**config.mk**
```make
export PLATFORM = ihp-sg13g2
export DESIGN_NAME = mem_port_arbiter_flat
export DESIGN_NICKNAME = d
export VERILOG_FILES = /design/src/rtl/mem_port_arbiter_if.sv /design/src/rtl/mem_port_arbiter.sv /design/src/flat_wrapper.sv
export SDC_FILE = /design/constraint.sdc
export NUM_CORES = 1
export LEC_CHECK = 0
export ABC_CLOCK_PERIOD_IN_PS = 3200
export BUFFER_PORTS_ARGS = -buffer_cell sg13g2_buf_2
export CORE_UTILIZATION = 56
export CTS_CLUSTER_DIAMETER = 50
export DETAILED_ROUTE_END_ITERATION = 6
export HOLD_SLACK_MARGIN = 0.03
export PLACE_DENSITY = 0.95
export SKIP_LAST_GASP = 1
export SLEW_MARGIN = 20
export SYNTH_ARGS = -nofsm -noshare
export SYNTH_HDL_FRONTEND = slang
export SYNTH_SLANG_ARGS = --single-unit
```
**constraint.sdc**
```tcl
create_clock -name clk_i -period 3.2 [get_ports clk_i]
set_input_delay 0 -clock clk_i [delete_from_list [all_inputs] [get_ports clk_i]]
set_output_delay 0 -clock clk_i [all_outputs]
set_load 0.1 [all_outputs]
```
**src/rtl/mem_port_arbiter_if.sv**
```systemverilog
// Bus bundle for mem_port_arbiter: I-side refill requester, D-side
// refill/writeback requester, the shared memory channel and the grant status.
// The slave modport is the arbiter's view; the master modport is the view of
// everything around it (both caches plus the memory controller).
`ifndef CLP
`define CLP 128
`endif

interface mem_port_arbiter_if #(
  parameter int XLEN   = 32,
  parameter int CLSIZE = `CLP
);
  logic              i_strobe_i;
  logic [XLEN-1:0]   i_addr_i;
  logic              i_done_o;
  logic [CLSIZE-1:0] i_data_o;

  logic              d_strobe_i;
  logic [XLEN-1:0]   d_addr_i;
  logic              d_rw_i;
  logic [CLSIZE-1:0] d_data_i;
  logic              d_done_o;
  logic [CLSIZE-1:0] d_data_o;

  logic              M_MEM_strobe_o;
  logic [XLEN-1:0]   M_MEM_addr_o;
  logic              M_MEM_rw_o;
  logic [CLSIZE-1:0] M_MEM_data_o;
  logic              M_MEM_done_i;
  logic [CLSIZE-1:0] M_MEM_data_i;

  logic [1:0]        grant_o;

  modport slave (
    input  i_strobe_i, i_addr_i,
    input  d_strobe_i, d_addr_i, d_rw_i, d_data_i,
    input  M_MEM_done_i, M_MEM_data_i,
    output i_done_o, i_data_o,
    output d_done_o, d_data_o,
    output M_MEM_strobe_o, M_MEM_addr_o, M_MEM_rw_o, M_MEM_data_o,
    output grant_o
  );

  modport master (
    output i_strobe_i, i_addr_i,
    output d_strobe_i, d_addr_i, d_rw_i, d_data_i,
    output M_MEM_done_i, M_MEM_data_i,
    input  i_done_o, i_data_o,
    input  d_done_o, d_data_o,
    input  M_MEM_strobe_o, M_MEM_addr_o, M_MEM_rw_o, M_MEM_data_o,
    input  grant_o
  );
endinterface

```
**src/rtl/mem_port_arbiter.sv**
```systemverilog
// mem_port_arbiter: shares one cache-line memory port between the I-cache
// refill path and the D-cache refill/writeback path. One transaction at a
// time, IDLE -> BUSY -> RESP -> GAP, with every output driven from a flop.
// Optional build macro MEM_ARB_RR_EN selects round-robin tie breaking;
// without it the D side wins every tie.
module mem_port_arbiter #(
  parameter int XLEN   = 32,
  parameter int CLSIZE = `CLP
) (
  input  logic            clk_i,
  input  logic            rst_i,
  mem_port_arbiter_if.slave bus
);

  typedef enum logic [1:0] {
    IDLE = 2'd0,
    BUSY = 2'd1,
    RESP = 2'd2,
    GAP  = 2'd3
  } state_t;

  localparam logic [1:0] GRANT_NONE = 2'b00;
  localparam logic [1:0] GRANT_I    = 2'b01;
  localparam logic [1:0] GRANT_D    = 2'b10;

  state_t state_q, state_d;

  logic              strobe_q, strobe_d;
  logic [XLEN-1:0]   addr_q, addr_d;
  logic              rw_q, rw_d;
  logic [CLSIZE-1:0] wdata_q, wdata_d;
  logic [1:0]        grant_q, grant_d;
  logic              i_done_q, i_done_d;
  logic              d_done_q, d_done_d;
  logic [CLSIZE-1:0] i_rdata_q, i_rdata_d;
  logic [CLSIZE-1:0] d_rdata_q, d_rdata_d;

  logic any_req;
  logic pick_d;

  assign any_req = bus.i_strobe_i | bus.d_strobe_i;

`ifdef MEM_ARB_RR_EN
  // 1 means the D side owned the most recent grant.
  logic last_grant_d_q, last_grant_d_d;

  // On a tie hand the port to whichever side did not get it last time.
  always_comb begin
    if (bus.i_strobe_i && bus.d_strobe_i) begin
      pick_d = ~last_grant_d_q;
    end else begin
      pick_d = bus.d_strobe_i;
    end
  end

  // Remember who won; reset leaves it on D so the first tie goes to I.
  always_ff @(posedge clk_i) begin
    if (rst_i) begin
      last_grant_d_q <= 1'b1;
    end else begin
      last_grant_d_q <= last_grant_d_d;
    end
  end
`else
  // Fixed priority: the D side wins whenever it is requesting.
  always_comb begin
    pick_d = bus.d_strobe_i;
  end
`endif

  // State register.
  always_ff @(posedge clk_i) begin
    if (rst_i) begin
      state_q <= IDLE;
    end else begin
      state_q <= state_d;
    end
  end

  // Next-state logic; requests only count in IDLE, memory completion only in BUSY.
  always_comb begin
    state_d = state_q;
    case (state_q)
      IDLE: if (any_req) state_d = BUSY;
      BUSY: if (bus.M_MEM_done_i) state_d = RESP;
      RESP: state_d = GAP;
      GAP:  state_d = IDLE;
      default: state_d = IDLE;
    endcase
  end

  // Next values of the registered outputs for the current state.
  always_comb begin
    strobe_d  = strobe_q;
    addr_d    = addr_q;
    rw_d      = rw_q;
    wdata_d   = wdata_q;
    grant_d   = grant_q;
    i_done_d  = 1'b0;
    d_done_d  = 1'b0;
    i_rdata_d = i_rdata_q;
    d_rdata_d = d_rdata_q;
`ifdef MEM_ARB_RR_EN
    last_grant_d_d = last_grant_d_q;
`endif
    case (state_q)
      IDLE: begin
        if (any_req) begin
          strobe_d = 1'b1;
          if (pick_d) begin
            grant_d = GRANT_D;
            addr_d  = bus.d_addr_i;
            rw_d    = bus.d_rw_i;
            wdata_d = bus.d_data_i;
          end else begin
            grant_d = GRANT_I;
            addr_d  = bus.i_addr_i;
            rw_d    = 1'b0;
            wdata_d = '0;
          end
`ifdef MEM_ARB_RR_EN
          last_grant_d_d = pick_d;
`endif
        end
      end
      BUSY: begin
        if (bus.M_MEM_done_i) begin
          strobe_d = 1'b0;
          if (grant_q == GRANT_D) begin
            d_done_d  = 1'b1;
            d_rdata_d = bus.M_MEM_data_i;
          end else begin
            i_done_d  = 1'b1;
            i_rdata_d = bus.M_MEM_data_i;
          end
        end
      end
      RESP: begin
        grant_d = GRANT_NONE;
      end
      GAP: begin
        grant_d = GRANT_NONE;
      end
      default: begin
        grant_d = GRANT_NONE;
      end
    endcase
  end

  // Output registers; reset clears everything, abandoning any in-flight access.
  always_ff @(posedge clk_i) begin
    if (rst_i) begin
      strobe_q  <= 1'b0;
      addr_q    <= '0;
      rw_q      <= 1'b0;
      wdata_q   <= '0;
      grant_q   <= GRANT_NONE;
      i_done_q  <= 1'b0;
      d_done_q  <= 1'b0;
      i_rdata_q <= '0;
      d_rdata_q <= '0;
    end else begin
      strobe_q  <= strobe_d;
      addr_q    <= addr_d;
      rw_q      <= rw_d;
      wdata_q   <= wdata_d;
      grant_q   <= grant_d;
      i_done_q  <= i_done_d;
      d_done_q  <= d_done_d;
      i_rdata_q <= i_rdata_d;
      d_rdata_q <= d_rdata_d;
    end
  end

  assign bus.M_MEM_strobe_o = strobe_q;
  assign bus.M_MEM_addr_o   = addr_q;
  assign bus.M_MEM_rw_o     = rw_q;
  assign bus.M_MEM_data_o   = wdata_q;
  assign bus.grant_o        = grant_q;
  assign bus.i_done_o       = i_done_q;
  assign bus.d_done_o       = d_done_q;
  assign bus.i_data_o       = i_rdata_q;
  assign bus.d_data_o       = d_rdata_q;

endmodule

```
**src/flat_wrapper.sv**
```systemverilog
// flat-port wrapper written by rule: the top's interface ports become plain ports
module mem_port_arbiter_flat 
#(
  parameter int XLEN   = 32,
  parameter int CLSIZE = `CLP
)
  (clk_i, rst_i, bus_i_strobe_i, bus_i_addr_i, bus_d_strobe_i, bus_d_addr_i, bus_d_rw_i, bus_d_data_i, bus_M_MEM_done_i, bus_M_MEM_data_i, bus_i_done_o, bus_i_data_o, bus_d_done_o, bus_d_data_o, bus_M_MEM_strobe_o, bus_M_MEM_addr_o, bus_M_MEM_rw_o, bus_M_MEM_data_o, bus_grant_o);
  mem_port_arbiter_if #(.XLEN(XLEN), .CLSIZE(CLSIZE)) bus_i ();
  input  logic clk_i;
  input  logic rst_i;
  input wire logic [$bits(bus_i.i_strobe_i)-1:0] bus_i_strobe_i;
  input wire logic [$bits(bus_i.i_addr_i)-1:0] bus_i_addr_i;
  input wire logic [$bits(bus_i.d_strobe_i)-1:0] bus_d_strobe_i;
  input wire logic [$bits(bus_i.d_addr_i)-1:0] bus_d_addr_i;
  input wire logic [$bits(bus_i.d_rw_i)-1:0] bus_d_rw_i;
  input wire logic [$bits(bus_i.d_data_i)-1:0] bus_d_data_i;
  input wire logic [$bits(bus_i.M_MEM_done_i)-1:0] bus_M_MEM_done_i;
  input wire logic [$bits(bus_i.M_MEM_data_i)-1:0] bus_M_MEM_data_i;
  output wire logic [$bits(bus_i.i_done_o)-1:0] bus_i_done_o;
  output wire logic [$bits(bus_i.i_data_o)-1:0] bus_i_data_o;
  output wire logic [$bits(bus_i.d_done_o)-1:0] bus_d_done_o;
  output wire logic [$bits(bus_i.d_data_o)-1:0] bus_d_data_o;
  output wire logic [$bits(bus_i.M_MEM_strobe_o)-1:0] bus_M_MEM_strobe_o;
  output wire logic [$bits(bus_i.M_MEM_addr_o)-1:0] bus_M_MEM_addr_o;
  output wire logic [$bits(bus_i.M_MEM_rw_o)-1:0] bus_M_MEM_rw_o;
  output wire logic [$bits(bus_i.M_MEM_data_o)-1:0] bus_M_MEM_data_o;
  output wire logic [$bits(bus_i.grant_o)-1:0] bus_grant_o;
  assign bus_i.i_strobe_i = bus_i_strobe_i;
  assign bus_i.i_addr_i = bus_i_addr_i;
  assign bus_i.d_strobe_i = bus_d_strobe_i;
  assign bus_i.d_addr_i = bus_d_addr_i;
  assign bus_i.d_rw_i = bus_d_rw_i;
  assign bus_i.d_data_i = bus_d_data_i;
  assign bus_i.M_MEM_done_i = bus_M_MEM_done_i;
  assign bus_i.M_MEM_data_i = bus_M_MEM_data_i;
  assign bus_i_done_o = bus_i.i_done_o;
  assign bus_i_data_o = bus_i.i_data_o;
  assign bus_d_done_o = bus_i.d_done_o;
  assign bus_d_data_o = bus_i.d_data_o;
  assign bus_M_MEM_strobe_o = bus_i.M_MEM_strobe_o;
  assign bus_M_MEM_addr_o = bus_i.M_MEM_addr_o;
  assign bus_M_MEM_rw_o = bus_i.M_MEM_rw_o;
  assign bus_M_MEM_data_o = bus_i.M_MEM_data_o;
  assign bus_grant_o = bus_i.grant_o;
  mem_port_arbiter #(.XLEN(XLEN), .CLSIZE(CLSIZE)) u_core (.clk_i(clk_i), .rst_i(rst_i), .bus(bus_i));
endmodule
```
== Word level (Yosys, flattened, before mapping) ==
Index checks and enable logic that the tools add are counted.

* Register bits: 424
* Bits of input ports: 326
* Output and inout port bits: 422
* Word-level logic and storage cells: 45

* Equal/unequal tests: 6
* Muxes and demuxes: 14
* Bitwise gates (word level): 4
* Reduce and logical (&&, ||, !) cells: 11

{| class="wikitable"
|+ Operator list
! operator !! number
|-
| 128-bit 2-to-1 mux || 1
|-
| 32-bit 2-to-1 mux || 1
|-
| 3-bit AND reduction || 3
|-
| 2-bit 2-to-1 mux || 4
|-
| 2-bit case mux with 4 select lines || 1
|-
| 2-bit == test (second input constant) || 3
|-
| 2-bit AND reduction || 3
|-
| 1-bit 2-to-1 mux || 5
|-
| 2-bit case mux with 2 select lines || 1
|-
| 2-bit nonzero test || 2
|-
| 1-bit NOT || 3
|-
| 3-bit OR reduction || 1
|-
| 2-bit by 1-bit == test with 1-bit output (second input constant) || 1
|-
| 2-bit logical NOT || 1
|-
| 2-bit by 1-bit != test with 1-bit output (second input constant) || 1
|-
| 2-bit != test (second input constant) || 1
|-
| 1-bit case mux with 2 select lines || 1
|-
| 2-bit OR reduction || 1
|-
| 1-bit bitwise OR || 1
|}

== Logic depth before layout (Yosys ltp) ==
Gate-level depths: netlist of run 1.

* Word-level depth: 4
* Mapped depth: 8
* Mapped depth without buffers: 3

== Worst setup path after synthesis of run 1 ==
Ideal clock, no wire load.

* Path type: flip-flop to flip-flop
* Start point: register u_core.grant_q[1], in the netlist u_core.bus.grant_o[1]
* End point: register u_core.d_rdata_q[100], in the netlist u_core.bus.d_data_o[100]
* Setup time: 122 ps
* Arrival time: 1,170 ps
* Data required time: 3,078 ps
* Slack: 1,908 ps
* Stages on the path, launching flop included: 7
* Path buffers: 3
* Period minus slack after synthesis: 1,292 ps
* Cell sequence: dfrbpq_1 > nand2b_1 > nor2_2 > buf_4 > buf_8 > buf_8 > mux2_1

* Longest elaborated chain between the ends: 2

{| class="wikitable"
|+ Ends and longest elaborated chain
! item !! RTL line !! text
|-
| start: declaration || mem_port_arbiter.sv:32 || <nowiki>logic [1:0] grant_q, grant_d;</nowiki>
|-
| start signal: assignment || mem_port_arbiter.sv:167 || <nowiki>grant_q <= grant_d;</nowiki>
|-
| 2-bit == test || mem_port_arbiter.sv:129 || <nowiki>if (grant_q == GRANT_D) begin</nowiki>
|-
| 3-bit AND reduction (no source line) || -- ||
|-
| end signal: assignment || mem_port_arbiter.sv:171 || <nowiki>d_rdata_q <= d_rdata_d;</nowiki>
|-
| end: declaration || mem_port_arbiter.sv:36 || <nowiki>logic [CLSIZE-1:0] d_rdata_q, d_rdata_d;</nowiki>
|}

Every way passes these cells.
A chain may end at the register's enable or synchronous reset.

== Final worst setup path of run 1 ==
* Start point: input bus_d_strobe_i
* End point: register u_core.wdata_q[72], in the netlist u_core.bus.M_MEM_data_o[72]

* Longest elaborated chain between the ends: 2
* Elaborated cells on any way between the ends: 3
* Classes of those cells: mux: 1; bitwise: 1; reduce/logical: 1

{| class="wikitable"
|+ Ends and longest elaborated chain
! item !! RTL line !! text
|-
| start: declaration || flat_wrapper.sv:13 || <nowiki>input wire logic [$bits(bus_i.d_strobe_i)-1:0] bus_d_strobe_i;</nowiki>
|-
| 1-bit bitwise OR || mem_port_arbiter.sv:41 || <nowiki>assign any_req = bus.i_strobe_i | bus.d_strobe_i;</nowiki>
|-
| 2-bit AND reduction (no source line) || -- ||
|-
| end signal: assignment || mem_port_arbiter.sv:166 || <nowiki>wdata_q <= wdata_d;</nowiki>
|-
| end: declaration || mem_port_arbiter.sv:31 || <nowiki>logic [CLSIZE-1:0] wdata_q, wdata_d;</nowiki>
|}

Parallel ways exist; a longest one is shown, timed or not.

==> results.tsv, run 1 <==
metric	value	unit
status	finished with violations	
failing checks	fanout limit	
count leader, synth	dfrbpq_1	
crit start category	input pin	
post-layout util	0.860	
Ports	748	
post-CTS sizing	0	
Worst Setup SP	bus_d_strobe_i	
Post-Synthesis Cell Area	36300	µm²
Metal3 Resource Use GR	0.268	
max_slew headroom	0.817	
MaxCap Viol Count	0	
I/O Buffers	747	
pwr dens	292	nW/µm²
n_taps	0	
flops & latches, synth	424	
row cnt	67	
Crit Reg-Reg Startpoint	u_core.state_q[1]$_SDFFE_PP0P_	
Global Route Metal4 Usage	0.113	
period utilization	0.725	
CP Capture Type	flop	
Hold-fix buffers, CTS	339	
area leader, netlist	dfrbpq_1	
Top FF cell, synth	dfrbpq_1	
switching share of power	0.238	
minimum clock period	2320	ps
worst hold slack	179	ps
CTS tree	done	
residual DRC count	0	
CTS clk-pin slew, worst paths	30	ps
Fill cells	1579	
Finish-stage setup viols	0	
initial antenna violation count	1	
crit path DAT	2560	ps
largest net degree at the start of global routing	17	
synth warn	1	
pins over their slew limit	0	
hold path start	bus_d_data_i[93]	
Core ar.	64400	µm²
top cell type's share of synthesized area	0.572	
RSZ-0062 raised after global routing	no	
global-route wire length before repair	214	mm
GPL Wtd Cong	0.635	
GRT Overall Usage	0.233	
worst vdd ir	4470	µV
Syn Area/Cell	20.4	µm²
sequential share of power	0.472	
worst skew pair latency	410	ps
die height	290	µm
area delta synth->final	52.5	%
total CTS buffers	80	
max-fanout violation count	1	
synth cell count leaders	424 x dfrbpq_1, 386 x nor2b_1, 288 x mux2_1	
HP Class	in -> reg	
Worst Path Required	3440	ps
Comb power frac	0.150	
P_int	12300	µW
Metal4 wire len	31.9	mm
Metal3 wire len	51.0	mm
Clock Sinks	424	
Most Used Layer, Global Route	Metal2	
sw power	3850	µW
die area	83900	µm²
top cells by area, synth	dfrbpq_1 57%, mux2_1 14%, nor2b_1 9.6%	
Post-CTS Setup Bufs	0	
Max Clock Freq	431	MHz
CTS Root Cell	buf_8	
Congestion Overflow GR	0	
Metal2 wire length	69.9	mm
kind of critical path	in -> reg	
hpwl dp	84.5	mm
vias in the first global route	22400	
Die Wd	290	µm
CTS max path bufs	3	
Setup Skew	14.4	ps
vias post-DR	24000	
nets	3764	
CP max FO	8	
TritonRoute pass-1 iters	5	
final hold violation count	0	
routed len/inst	44.7	µm
DR iter-0 viols	3679	
Clock Power Share	0.378	
register area share after synthesis	0.572	
H-tree levels	4	
Metal2 usage	0.592	
post-route ant nets	0	
Unique masters post-synth	24	
Starting Density	0.564	
vias per std cell	6.91	
Leakage	1.21	µW
setup TNS	0	ps
Slew @ Worst Pin	460	ps
share of cells above drive strength 1	0.246	
Syn Inst Count	1777	
final wirelength	155	mm
cell type report:
type                            count  area [µm²]  share of cell area
Sequential cell                   424       20800               0.375
Timing Repair Buffer             1329       14100               0.254
Multi-Input combinational cell   1178       13300               0.240
Clock buffer                       91        4040              0.0729
Tie cell                          424        3080              0.0555
Clock inverter                     16         109             0.00196
Inverter                            1        5.44           0.0000982
Antenna cell                        1        5.44           0.0000982
flip-flops by register name, summed over array words and instances (netlist names):
signal / flops
u_core.bus.grant_o: 2
u_core.bus.M_MEM_strobe_o: 1
u_core.bus.M_MEM_rw_o: 1
u_core.bus.M_MEM_data_o: 128
u_core.bus.d_done_o: 1
u_core.bus.i_done_o: 1
u_core.bus.d_data_o: 128
u_core.state_q: 2
u_core.bus.M_MEM_addr_o: 32
u_core.bus.i_data_o: 128
final timing paths:
path,slack (ps),cells past startpoint,endpoint
worst max-delay path,880,12,u_core.bus.M_MEM_data_o[72]$_SDFFE_PP0P_
worst min-delay path,180,4,u_core.bus.M_MEM_data_o[93]$_SDFFE_PP0P_
worst max register to register,1050,7,u_core.bus.M_MEM_data_o[101]$_SDFFE_PP0P_
worst min register to register,300,2,u_core.bus.M_MEM_addr_o[5]$_SDFFE_PP0P_
through the flow:
step           cell area [µm²]  std cells  total power [µW]  setup WS [ps]
2_1_floorplan            39400       2200              9100           1910
3_3_place_gp             45700       3017              9530           1400
3_5_place_dp             45700       3017              9580           1260
4_1_cts                  55400       3463             15800           1270
5_1_grt                  55400       3464             16400            905
6_report                 55400       3464             16200            880
layout by cell type, fill, tap and decap left out, drive strengths merged, types with 2 or more instances in the layout:
cell type	Yosys	routed
buf	173	1081
dfrbpq	424	424
tiehi	1	424
nor2b	386	386
dlygate4sd3	0	339
mux2	288	288
a21oi	164	164
o21ai	130	130
nand3	129	129
nor3	66	66
inv	1	17
nor2	5	5
nand2b	3	3
or2	2	2
power groups by stage:
stage	Clock, µW	Sequential, µW	Combinational [µW]
floorplan	0	8440	667
global placement	0	7640	1890
detailed placement	0	7650	1930
CTS	5910	7600	2250
global route	6250	7640	2490
finish	6120	7630	2430
cell families (layout without fill, tap and decap cells):
kind of cell / count (synthesis) / in the layout / share of synthesized area
and+or+nand+nor: 595 / 595 / 0.149
muxes: 288 / 288 / 0.144
buffers and inverters: 174 / 1437 / 0.0618
other: 1 / 425 / 0.000200
AOI/OAI and AO/OA: 295 / 295 / 0.0737
DFF: 424 / 424 / 0.572
worst max-delay path: stages:
cell and delay [ps]:
dlygate4sd3_1 350, buf_2 120, buf_1 200, buf_1 220, buf_1 280, buf_1 250, buf_1 210, buf_1 190
buf_1 180, buf_1 230, nand3_1 160, a21oi_1 180
metal layers:
| layer | up-vias | part of all wire |
|---|---|---|
| Metal2 | 11400 | 0.45 |
| Metal3 | 2876 | 0.33 |
| Metal4 | 244 | 0.21 |
| Metal1 | 9384 | - |
| Metal5 | - | 0.013 |
Power figures use the tool's default switching activity.
==> run 2: changes to the inputs <==
--- a/config.mk
+++ b/config.mk
@@ -5,13 +5,14 @@
 export SDC_FILE = /design/constraint.sdc
 export NUM_CORES = 1
 export LEC_CHECK = 0
-export ABC_CLOCK_PERIOD_IN_PS = 3200
+export ABC_AREA = 1
+export ABC_CLOCK_PERIOD_IN_PS = 2000
 export BUFFER_PORTS_ARGS = -buffer_cell sg13g2_buf_2
-export CORE_UTILIZATION = 56
+export CORE_UTILIZATION = 46
 export CTS_CLUSTER_DIAMETER = 50
 export DETAILED_ROUTE_END_ITERATION = 6
 export HOLD_SLACK_MARGIN = 0.03
-export PLACE_DENSITY = 0.95
+export PLACE_DENSITY = 0.86
 export SKIP_LAST_GASP = 1
 export SLEW_MARGIN = 20
 export SYNTH_ARGS = -nofsm -noshare
==> constraint.sdc (replaced) <==
create_clock -name clk_i -period 2 [get_ports clk_i]
set_input_delay 0 -clock clk_i [delete_from_list [all_inputs] [get_ports clk_i]]
set_output_delay 0 -clock clk_i [all_outputs]
set_load 0.1 [all_outputs]
==> results.tsv, run 2 <==
metric	value	unit	change
area delta synth->final	56.8	%	
kind of critical path	in -> reg		
hpwl dp	83.7	mm	-0.92%
CTS max path bufs	3		unchanged
die height	314	µm	+8.5%
total CTS buffers	87		+8.8%
row cnt	73		+9.0%
commonest non-fill, non-tap cells in the layout	765 x buf_2, 424 x dfrbpq_1, 424 x tiehi		
cells along the critical path	dlygate4sd3_1, buf_2, buf_1, buf_1, buf_1, buf_1, nand2_1, o21ai_1, dlygate4sd3_1, nand2_1, a21oi_1		
Final Power	28000	µW	+73%
failing checks	fanout limit		
flops & latches, synth	424		unchanged
Leakage	1.94	µW	+60%
synth cell count leaders	424 x dfrbpq_1, 361 x nand2_1, 275 x nor3_1		
GPL Wtd Cong	0.638		+0.43%
Clock Sinks	424		unchanged
Metal2 wire length	62.6	mm	-10%
pwr dens	498	nW/µm²	+70%
CP peak stage delay	420	ps	+70 ps
routed len/inst	38.4	µm	-14%
worst skew pair latency	330	ps	-80 ps
setup ws final	95.8	ps	-784 ps
vias in the first global route	22800		+1.9%
max-fanout violation count	1		unchanged
TritonRoute pass-1 iters	6		+1
initial antenna violation count	1		unchanged
MaxCap Viol Count	0		unchanged
H-tree levels	4		unchanged
post-route ant nets	0		unchanged
CTS tree	done		
Ports	748		unchanged
DR iter-0 viols	2666		-28%
Finish-stage setup viols	0		unchanged
Post-CTS Setup Bufs	0		unchanged
Syn Inst Count	1981		+11%
period utilization	0.952		
residual DRC count	0		unchanged
final hold violation count	0		unchanged
worst vdd ir	17500	µV	+290%
area leader, netlist	dfrbpq_1		
nets	3993		+6.1%
Setup Skew	13.4	ps	-0.974 ps
Top FF cell, synth	dfrbpq_1		
crit path DAT	2080	ps	-480 ps
Worst Path Required	2170	ps	-1270 ps
R2R setup slack	120	ps	-930 ps
crit path buf inv count	7		-3
Starting Density	0.467		-0.0973
largest net degree at the start of global routing	17		unchanged
top cell type's share of synthesized area	0.578		+0.00670
Unique masters post-synth	18		-25%
Metal3 wire len	59.8	mm	+17%
Syn Area/Cell	18.1	µm²	-11%
ant diodes	0		-1
Crit path top cell by count	buf_1		
setup TNS	0	ps	unchanged
crit start category	input pin		
setup slack at placement	207	ps	-1050 ps
n_taps	0		unchanged
CTS clk-pin slew, worst paths	20	ps	about the same
Placed Area	45800	µm²	+0.11%
vias post-DR	23800		-0.72%
Die Wd	314	µm	+8.5%
commonest non-fill, non-tap cell in the layout	buf_2		
Metal4 wire len	19.0	mm	-40%
Slew @ Worst Pin	433	ps	-26.5 ps
cell area after layout	56300	µm²	+1.6%
minimum clock period	1900	ps	
top cells by area, synth	dfrbpq_1 58%, nor3_2 11%, nand2_1 7.3%		
count leader, synth	dfrbpq_1		
HP Class	in -> reg		
status	finished with violations		
register area share after synthesis	0.578		+0.00670
vias per std cell	6.40		-7.4%
Core ar.	77000	µm²	+19%
CTS Root Cell	buf_16		
slowest stage cell, crit path	dlygate4sd3_1		
Congestion Overflow GR	0		unchanged
final wirelength	143	mm	-7.9%
CP delay by family, top	buffers and inverters		
global-route wire length before repair	201	mm	-6.1%
CP max FO	8		unchanged
CP Capture Type	flop		
RSZ-0062 raised after global routing	no		
synth warn	1		unchanged
die area	98900	µm²	+18%
pins over their slew limit	0		unchanged
Post-Synthesis Cell Area	35900	µm²	-1.2%
I/O Buffers	747		unchanged
Max Clock Freq	525	MHz	
max_slew headroom	0.827		+0.0106
GRT Overall Usage	0.182		-0.0507
share of cells above drive strength 1	0.307		+0.0610
-- run 2: cells by family (layout without fill, tap and decap cells) --
logic type,after synthesis,after routing,share of synthesized area
buffers and inverters,215,1524,0.0651
DFF,424,424,0.578
and+or+nand+nor,1142,1142,0.306
other,1,424,0.000202
AOI/OAI and AO/OA,199,199,0.0504
-- run 2: per-layer routing --
layer,track usage,share of wire
Metal3,0.266,0.42
Metal5,0.00381,0.0090
Metal2,0.439,0.44
Metal4,0.0402,0.13
-- run 2: worst paths after layout --
check                                       startpoint                                         to  cells past startpoint
max                                     bus_d_strobe_i    u_core.bus.M_MEM_addr_o[0]$_SDFFE_PP0P_                     11
min                                     bus_i_strobe_i         u_core.bus.grant_o[1]$_SDFFE_PP0P_                      6
min reg2reg  u_core.bus.M_MEM_data_o[118]$_SDFFE_PP0P_  u_core.bus.M_MEM_data_o[118]$_SDFFE_PP0P_                      2
max reg2reg             u_core.state_q[1]$_SDFFE_PP0P_       u_core.bus.d_data_o[64]$_SDFFE_PP0P_                      9
-- run 2: through the flow --
stage / instances / util / hold slack (ps)
finish: 3713 / 0.732 / 68.9
global route: 3713 / 0.732 / 87.8
CTS: 3713 / 0.732 / 31.8
detailed placement: 3252 / 0.595 / 181
global placement: 3251 / 0.595 / 180
floorplan: 2404 / - / 114
-- run 2: timing repair --
item,4_1_cts,5_1_grt
gates resized for setup,0,0
hold endpoints to repair,420,0
hold buffers,326,0
-- run 2: area by class of cell --
class | instances | area [µm²]
tie cells | 424 | 3080
fillers | 2555 | 20700
repair buffers | 1354 | 14300
flip-flops and latches | 424 | 20800
inverters | 35 | 191
clock buffers | 116 | 5070
multi-input cells | 1341 | 12800
clock inverters | 19 | 138
-- run 2: worst min-delay path: cells and delay by family --
family / cells / cell delay [ps]
AND/OR/NAND/NOR: 4 / 220
buffers and inverters: 1 / 60
AO/OA/AOI/OAI: 1 / 60
-- run 2: power by group --
part,switching [µW],internal [µW]
Sequential,231,12100
Combinational,3020,1120
Clock,3450,8130
Total,6700,21300
